## src/rtl/surfctl_align_sequencer.sv

```systemverilog
// Wishbone initiator that aligns one SURF link: tap sweep, eye centring, bitslip lock, link enable.
// Optional per-tap error map output guarded by SURFCTL_ALIGN_ERRMAP_EN.
module surfctl_align_sequencer #(
    parameter int          NUM_TAPS      = 32,
    parameter logic [23:0] INTERVAL      = 24'd65536,
    parameter int          WAIT_CYCLES   = 4096,
    parameter int          ERR_THRESHOLD = 0,
    parameter int          MIN_EYE       = 4,
    parameter int          MAX_BITSLIP   = 8,
    parameter logic [31:0] COUT_PATTERN  = 32'hA55A6996,
    parameter logic [7:0]  DOUT_PATTERN  = 8'h6A,
    parameter int          WB_TIMEOUT    = 255
) (
    input  logic        wb_clk_i,
    input  logic        wb_rst_i,
    input  logic        start_i,
    input  logic        target_i,
    output logic        busy_o,
    output logic        done_o,
    output logic        fail_o,
    output logic [1:0]  fail_code_o,
    output logic [5:0]  best_delay_o,
    output logic [6:0]  eye_width_o,
    output logic [3:0]  bitslip_count_o,
    output logic        m_cyc_o,
    output logic        m_stb_o,
    output logic        m_we_o,
    output logic [5:0]  m_adr_o,
    output logic [31:0] m_dat_o,
    output logic [3:0]  m_sel_o,
    input  logic [31:0] m_dat_i,
    input  logic        m_ack_i,
`ifdef SURFCTL_ALIGN_ERRMAP_EN
    output logic [NUM_TAPS-1:0] errmap_o,
`endif
    input  logic        m_err_i
);

    typedef enum logic [3:0] {
        S_IDLE, S_SET_INT, S_TAP_WR, S_TAP_WAIT, S_TAP_RD, S_EVAL, S_SET_CTR,
        S_DAT_RD, S_SLIP, S_CTRL_RD, S_CTRL_WR, S_DONE, S_FAIL
    } state_t;

    state_t      state_q, state_d;
    logic        target_q, target_d, busy_q, busy_d, done_q, done_d, fail_q, fail_d;
    logic [1:0]  code_q, code_d;
    logic [5:0]  best_delay_q, best_delay_d;
    logic [6:0]  eye_width_q, eye_width_d;
    logic [3:0]  slip_q, slip_d;
    logic        cyc_q, cyc_d, stb_q, stb_d, we_q, we_d;
    logic [5:0]  adr_q, adr_d;
    logic [31:0] dat_q, dat_d;
    logic [3:0]  sel_q, sel_d;
    logic [15:0] to_cnt_q, to_cnt_d;
    logic [31:0] wait_q, wait_d;
    logic [6:0]  tap_q, tap_d;
    logic [31:0] rd_q, rd_d, ctrl_q, ctrl_d;
    logic [5:0]  run_start_q, run_start_d, best_start_q, best_start_d;
    logic [6:0]  run_len_q, run_len_d, best_len_q, best_len_d;
`ifdef SURFCTL_ALIGN_ERRMAP_EN
    logic [NUM_TAPS-1:0] errmap_q, errmap_d;
`endif

    logic        is_bus, ack_ok, req_we, good, last, closing, pat_ok;
    logic [5:0]  base, req_off, n_start, c_start, fb_start;
    logic [31:0] req_dat;
    logic [3:0]  req_sel;
    logic [6:0]  n_len, c_len, fb_len;

    always_comb begin
        // Run tracking: the last tap closes whatever run is still open.
        good     = rd_q <= 32'(ERR_THRESHOLD);
        last     = tap_q == 7'(NUM_TAPS - 1);
        n_len    = good ? run_len_q + 7'd1 : 7'd0;
        n_start  = (good && run_len_q == 7'd0) ? tap_q[5:0] : run_start_q;
        c_len    = good ? n_len : run_len_q;
        c_start  = good ? n_start : run_start_q;
        closing  = !good || last;
        fb_len   = best_len_q;
        fb_start = best_start_q;
        if (closing && c_len > best_len_q) begin
            fb_len   = c_len;
            fb_start = c_start;
        end
        pat_ok = target_q ? (m_dat_i[7:0] == DOUT_PATTERN) : (m_dat_i == COUT_PATTERN);
        base   = target_q ? 6'h10 : 6'h00;

        is_bus  = 1'b0;
        req_we  = 1'b0;
        req_off = 6'h00;
        req_dat = 32'h0;
        req_sel = 4'hF;
        case (state_q)
            S_SET_INT: begin is_bus = 1'b1; req_we = 1'b1; req_off = 6'h08; req_dat = {8'h0, INTERVAL}; end
            S_TAP_WR:  begin is_bus = 1'b1; req_we = 1'b1; req_off = 6'h04; req_dat = {26'h0, tap_q[5:0]}; end
            S_TAP_RD:  begin is_bus = 1'b1; req_off = 6'h08; end
            S_SET_CTR: begin is_bus = 1'b1; req_we = 1'b1; req_off = 6'h04; req_dat = {26'h0, best_delay_q}; end
            S_DAT_RD:  begin is_bus = 1'b1; req_off = 6'h0C; end
            S_SLIP:    begin is_bus = 1'b1; req_we = 1'b1; req_off = 6'h0C; end
            S_CTRL_RD: begin is_bus = 1'b1; req_off = 6'h00; end
            S_CTRL_WR: begin is_bus = 1'b1; req_we = 1'b1; req_off = 6'h00; req_dat = ctrl_q | 32'h100; req_sel = 4'b0010; end
            default: ;
        endcase

        state_d = state_q;  target_d = target_q;  busy_d = busy_q;  done_d = done_q;
        fail_d = fail_q;    code_d = code_q;      best_delay_d = best_delay_q;
        eye_width_d = eye_width_q;  slip_d = slip_q;
        cyc_d = cyc_q;  stb_d = stb_q;  we_d = we_q;  adr_d = adr_q;  dat_d = dat_q;  sel_d = sel_q;
        to_cnt_d = to_cnt_q;  wait_d = wait_q;  tap_d = tap_q;  rd_d = rd_q;  ctrl_d = ctrl_q;
        run_start_d = run_start_q;  run_len_d = run_len_q;
        best_start_d = best_start_q;  best_len_d = best_len_q;
`ifdef SURFCTL_ALIGN_ERRMAP_EN
        errmap_d = errmap_q;
`endif
        ack_ok = 1'b0;

        // Each bus state issues exactly one transaction; a fresh one starts only with cyc low.
        if (is_bus) begin
            if (!cyc_q) begin
                cyc_d = 1'b1;  stb_d = 1'b1;  we_d = req_we;
                adr_d = base + req_off;  dat_d = req_dat;  sel_d = req_sel;  to_cnt_d = 16'h0;
            end else if (m_err_i || (m_ack_i && !we_q && m_dat_i == 32'hFFFFFFFF) ||
                         (!m_ack_i && to_cnt_q == 16'(WB_TIMEOUT - 1))) begin
                cyc_d = 1'b0;  stb_d = 1'b0;  code_d = 2'd1;  state_d = S_FAIL;
            end else if (m_ack_i) begin
                cyc_d = 1'b0;  stb_d = 1'b0;  ack_ok = 1'b1;  rd_d = m_dat_i;
            end else begin
                to_cnt_d = to_cnt_q + 16'd1;
            end
        end

        case (state_q)
            S_IDLE: if (start_i) begin
                target_d = target_i;  busy_d = 1'b1;  done_d = 1'b0;  fail_d = 1'b0;  code_d = 2'd0;
                best_delay_d = 6'h0;  eye_width_d = 7'h0;  slip_d = 4'h0;  tap_d = 7'h0;
                run_start_d = 6'h0;  run_len_d = 7'h0;  best_start_d = 6'h0;  best_len_d = 7'h0;
`ifdef SURFCTL_ALIGN_ERRMAP_EN
                errmap_d = '0;
`endif
                state_d = S_SET_INT;
            end
            S_SET_INT: if (ack_ok) state_d = S_TAP_WR;
            S_TAP_WR:  if (ack_ok) begin wait_d = 32'h0; state_d = S_TAP_WAIT; end
            S_TAP_WAIT: begin
                wait_d = wait_q + 32'd1;
                if (wait_q >= 32'(WAIT_CYCLES - 1)) state_d = S_TAP_RD;
            end
            S_TAP_RD:  if (ack_ok) state_d = S_EVAL;
            S_EVAL: begin
                run_len_d = n_len;  run_start_d = n_start;
                best_len_d = fb_len;  best_start_d = fb_start;
`ifdef SURFCTL_ALIGN_ERRMAP_EN
                for (int t = 0; t < NUM_TAPS; t++)
                    if (tap_q == 7'(t)) errmap_d[t] = !good;
`endif
                if (last) begin
                    eye_width_d = fb_len;
                    if (fb_len < 7'(MIN_EYE)) begin
                        code_d = 2'd2;  state_d = S_FAIL;
                    end else begin
                        best_delay_d = fb_start + fb_len[6:1];
                        state_d = S_SET_CTR;
                    end
                end else begin
                    tap_d = tap_q + 7'd1;  state_d = S_TAP_WR;
                end
            end
            S_SET_CTR: if (ack_ok) state_d = S_DAT_RD;
            S_DAT_RD: if (ack_ok) begin
                if (pat_ok)                          state_d = S_CTRL_RD;
                else if (slip_q == 4'(MAX_BITSLIP)) begin code_d = 2'd3; state_d = S_FAIL; end
                else                                 state_d = S_SLIP;
            end
            S_SLIP:    if (ack_ok) begin slip_d = slip_q + 4'd1; state_d = S_DAT_RD; end
            S_CTRL_RD: if (ack_ok) begin ctrl_d = m_dat_i; state_d = S_CTRL_WR; end
            S_CTRL_WR: if (ack_ok) state_d = S_DONE;
            S_DONE:    begin done_d = 1'b1; busy_d = 1'b0; state_d = S_IDLE; end
            S_FAIL:    begin fail_d = 1'b1; busy_d = 1'b0; state_d = S_IDLE; end
            default:   state_d = S_IDLE;
        endcase
    end

    always_ff @(posedge wb_clk_i) begin
        if (wb_rst_i) begin
            state_q <= S_IDLE;  target_q <= 1'b0;  busy_q <= 1'b0;  done_q <= 1'b0;
            fail_q <= 1'b0;  code_q <= 2'd0;  best_delay_q <= 6'h0;  eye_width_q <= 7'h0;
            slip_q <= 4'h0;  cyc_q <= 1'b0;  stb_q <= 1'b0;  we_q <= 1'b0;  adr_q <= 6'h0;
            dat_q <= 32'h0;  sel_q <= 4'h0;  to_cnt_q <= 16'h0;  wait_q <= 32'h0;  tap_q <= 7'h0;
            rd_q <= 32'h0;  ctrl_q <= 32'h0;  run_start_q <= 6'h0;  run_len_q <= 7'h0;
            best_start_q <= 6'h0;  best_len_q <= 7'h0;
`ifdef SURFCTL_ALIGN_ERRMAP_EN
            errmap_q <= '0;
`endif
        end else begin
            state_q <= state_d;  target_q <= target_d;  busy_q <= busy_d;  done_q <= done_d;
            fail_q <= fail_d;  code_q <= code_d;  best_delay_q <= best_delay_d;
            eye_width_q <= eye_width_d;  slip_q <= slip_d;  cyc_q <= cyc_d;  stb_q <= stb_d;
            we_q <= we_d;  adr_q <= adr_d;  dat_q <= dat_d;  sel_q <= sel_d;  to_cnt_q <= to_cnt_d;
            wait_q <= wait_d;  tap_q <= tap_d;  rd_q <= rd_d;  ctrl_q <= ctrl_d;
            run_start_q <= run_start_d;  run_len_q <= run_len_d;
            best_start_q <= best_start_d;  best_len_q <= best_len_d;
`ifdef SURFCTL_ALIGN_ERRMAP_EN
            errmap_q <= errmap_d;
`endif
        end
    end

    assign busy_o = busy_q;  assign done_o = done_q;  assign fail_o = fail_q;
    assign fail_code_o = code_q;  assign best_delay_o = best_delay_q;
    assign eye_width_o = eye_width_q;  assign bitslip_count_o = slip_q;
    assign m_cyc_o = cyc_q;  assign m_stb_o = stb_q;  assign m_we_o = we_q;
    assign m_adr_o = adr_q;  assign m_dat_o = dat_q;  assign m_sel_o = sel_q;
`ifdef SURFCTL_ALIGN_ERRMAP_EN
    assign errmap_o = errmap_q;
`endif

endmodule

```

## config.mk

```make
export PLATFORM = ihp-sg13g2
export DESIGN_NAME = surfctl_align_sequencer
export DESIGN_NICKNAME = d
export VERILOG_FILES = /design/src/rtl/surfctl_align_sequencer.sv
export SDC_FILE = /design/constraint.sdc
export NUM_CORES = 1
export LEC_CHECK = 0
export BUFFER_PORTS_ARGS = -buffer_cell sg13g2_buf_2
export CAP_MARGIN = 20
export CORE_ASPECT_RATIO = 1.4
export CORE_MARGIN = 18
export CORE_UTILIZATION = 50
export CTS_CLUSTER_SIZE = 6
export DETAILED_ROUTE_END_ITERATION = 7
export PLACE_DENSITY = 0.77
export SLEW_MARGIN = 20
export SYNTH_ARGS = -nofsm -noshare
export SYNTH_HDL_FRONTEND = slang
export SYNTH_SLANG_ARGS = --single-unit
```

## constraint.sdc

```tcl
create_clock -name wb_clk_i -period 3.7 [get_ports wb_clk_i]
set_input_delay 0.74 -clock wb_clk_i [delete_from_list [all_inputs] [get_ports wb_clk_i]]
set_output_delay 0.74 -clock wb_clk_i [all_outputs]
set_load 0.05 [all_outputs]
```

==> impl_metrics.tcl <==
set metrics [dict create \
    outcome "finished clean" \
    r2r_start "rd_q[12]" \
    start_util_pct 50.8 \
    vdd_drop_max_uv 3670 \
    dr_total_vias 10061 \
    ys_seq_area_share_pct 49.7 \
    drt_pass1_iterations 5 \
    fp.dieW_um 208 \
    p_leak_nw 1140 \
    critPathCaptureType "register" \
    htree_levels 3 \
    syn_inst 1328 \
    dieArea_mm2 0.0578 \
    antenna_found_initial 0 \
    drtIter0Drc 738 \
    finalMaxSlewViolations 0 \
    clk_pin_slew_ns 0.02 \
    fin_crit_sh_pct 80.5 \
    hold_end "ctrl_q[26]" \
    cp.arrival_ns 3.16 \
    clock_path_buffers 3 \
    relSlewSlack_pct 79.0 \
    grt_pass1_wl_um 65800 \
    switchingPower_w 0.000965 \
    cts_sinks 211 \
    synth.area.top_cells "dfrbpq_1 (50%), nand2_1 (7.3%), a21oi_1 (5.5%), nor2_1 (4.4%), buf_1 (3.3%)" \
    root_buffer "buf_8" \
    avgSynthCellArea_um2 15.7 \
    synthFlopType "dfrbpq_1" \
    rrSetupSlack_ns 0.72 \
    cp.required_ns 3.88 \
    yosysTopAreaCell "dfrbpq_1" \
    drive_gt1_share_pct 10.0 \
    diodes 0 \
    dpl.hpwl_um 33500 \
    drt.antenna.violating_nets 0 \
    grt_max_degree 9 \
    finalSetupTns_ns 0 \
    r2r_end "best_delay_o[1]" \
    clockPowerShare_pct 42.6 \
    drv_fanout 0 \
    routed_wirelength_um 42600 \
    hold_path_startpoint "ctrl_q[26]" \
    cellPowerDensity_mw_per_mm2 236 \
    cts_setup_buffers 0 \
    remaining_drc_errors 0 \
    port-buffer-count 101 \
    routed_via_density 6.05 \
    worstSetupPathType "reg2reg" \
    overflow 0 \
    final_cell_mix "dfrbpq_1 (211), tiehi (211), nand2_1 (208)" \
    rsz0062_at_grt "false" \
    hold_viol 0 \
    rows 63 \
    cts_resized 0 \
    fin_skew_ns 0.0123 \
    switching_share_pct 16.4 \
    yosys_warnings 1 \
    clock_latency_ns 0.31 \
    post-route-min-period_ns 2.98 \
    worst_pin_slew_ns 0.527 \
    syn-cell-area_mm2 0.0208 \
    taps 0 \
    finish.net_count 1697 \
    synth_cell_type_count 34 \
    combPwrFrac_pct 4.4 \
    max_freq_mhz 336 \
    critPathMaxFanout 7 \
    cts_tree "built" \
    final_core_util_pct 61.0 \
    maxCapViolCount 0 \
    cts_buffers 45 \
    hold_path.class "reg2reg" \
    routedWlPerCell_um 25.6 \
    area_delta_synth_final_pct 20.0 \
    rr_worst_depth 11 \
    gp_congestion 0.485 \
    die-height_um 277 \
    coreArea_mm2 0.0409 \
    intPower_w 0.00493 \
    crit_path_start_kind "register" \
    ys_ff_latch 211 \
    cts_hold_buf 0 \
    io_pins 105 \
    synth_top_area_share_pct 49.7 \
    grt_pass1_vias 9843 \
    finalSetupViolations 0 \
    whs_path_depth 2 \
    grt_use_total_pct 9.64 \
    power_frac_seq_pct 53.0 \
]
registers in the layout, indices dropped and copies added, names as in the netlist, 2 cells and up:
name	flops
bitslip_count_o	4
m_sel_o	2
run_start_q	6
best_delay_o	6
rd_q	32
run_len_q	7
tap_q	7
eye_width_o	7
fail_code_o	2
state_q	4
m_adr_o	3
best_start_q	6
best_len_q	7
ctrl_q	31
m_dat_o	32
to_cnt_q	16
wait_q	32
worst max path at each step:
stage | start | end | slack [ns] | cells after the start
after floorplan | m_dat_i[11] | wait_q[31] | 1.28 | 15
after global placement | rd_q[1] | best_delay_o[3] | 0.81 | 11
after detailed placement | rd_q[12] | best_delay_o[1] | 0.73 | 11
after CTS | rd_q[12] | best_delay_o[3] | 0.74 | 11
after global routing | rd_q[29] | best_delay_o[3] | 0.44 | 11
final | rd_q[12] | best_delay_o[1] | 0.72 | 11
logic make-up (layout without fill, tap and decap cells):
kind of cell | after synthesis | after routing | share of synthesized area [%]
AO/OA/AOI/OAI | 254 | 254 | 12.2
AND/OR/NAND/NOR | 590 | 590 | 24.9
flip-flops | 211 | 211 | 49.7
other | 2 | 214 | 0.0698
buffers and inverters | 178 | 301 | 6.29
XOR/XNOR | 76 | 76 | 5.31
multiplexers | 17 | 17 | 1.48
critical path, cell delays in order (launching register included):
cell and delay (ns):
dfrbpq_1 0.18, nor4_2 0.23, nand4_1 0.49, nor2_1 0.39, a21o_1 0.22, buf_1 0.16, and4_1 0.24, o21ai_1 0.09
a221oi_1 0.37, nand2b_1 0.24, mux2_1 0.20, nor2_1 0.05
through the flow:
step	total power (W)	setup WS [ns]	std cells	hold slack [ns]	cell area, um^2
finish	0.00590	0.721	1663	0.295	25000
CTS	0.00590	0.742	1663	0.293	25000
global route	0.00602	0.445	1663	0.306	25000
floorplan	0.00332	1.28	1540	0.265	22300
detailed placement	0.00340	0.732	1612	0.287	22900
global placement	0.00340	0.806	1612	0.284	22900
cells in the mapped netlist, types with 18 or more instances:
master      n
dfrbpq_1  211
nand2_1   208
a21oi_1   127
nor2_1    127
buf_1      95
nand3_1    59
inv_1      58
a22oi_1    55
xnor2_1    43
o21ai_1    42
nand4_1    37
xor2_1     33
and2_1     25
nor3_1     21
a221oi_1   18
final cells by class:
cell class / count / area, um^2
fill: 2108 / 16000
timing repair buffer: 192 / 1580
tie: 214 / 1550
clock inverter: 2 / 16.3
multi-input combinational: 937 / 9130
clock buffer: 49 / 2030
sequential: 211 / 10300
inverter: 58 / 316
per-layer routing:
layer   wire [um]  GRT usage [%]  part of all wire [%]  vias up
Metal4       3210          0.914                   7.5        2
Metal2      22700           25.6                    53     4491
Metal3      16700           13.3                    39      423
Metal5         24              0                 0.056        -
Metal1          -              -                     -     5145
power by group through the flow:
| stage | combinational, W | sequential, W | clock (W) |
|---|---|---|---|
| after detailed placement | 0.000252 | 0.00315 | 0 |
| final | 0.000260 | 0.00313 | 0.00251 |
| after global placement | 0.000250 | 0.00315 | 0 |
| after floorplan | 0.000158 | 0.00317 | 0 |
| after CTS | 0.000254 | 0.00313 | 0.00252 |
| after global routing | 0.000285 | 0.00313 | 0.00261 |
Note: power is estimated with default switching activity, not from simulation.
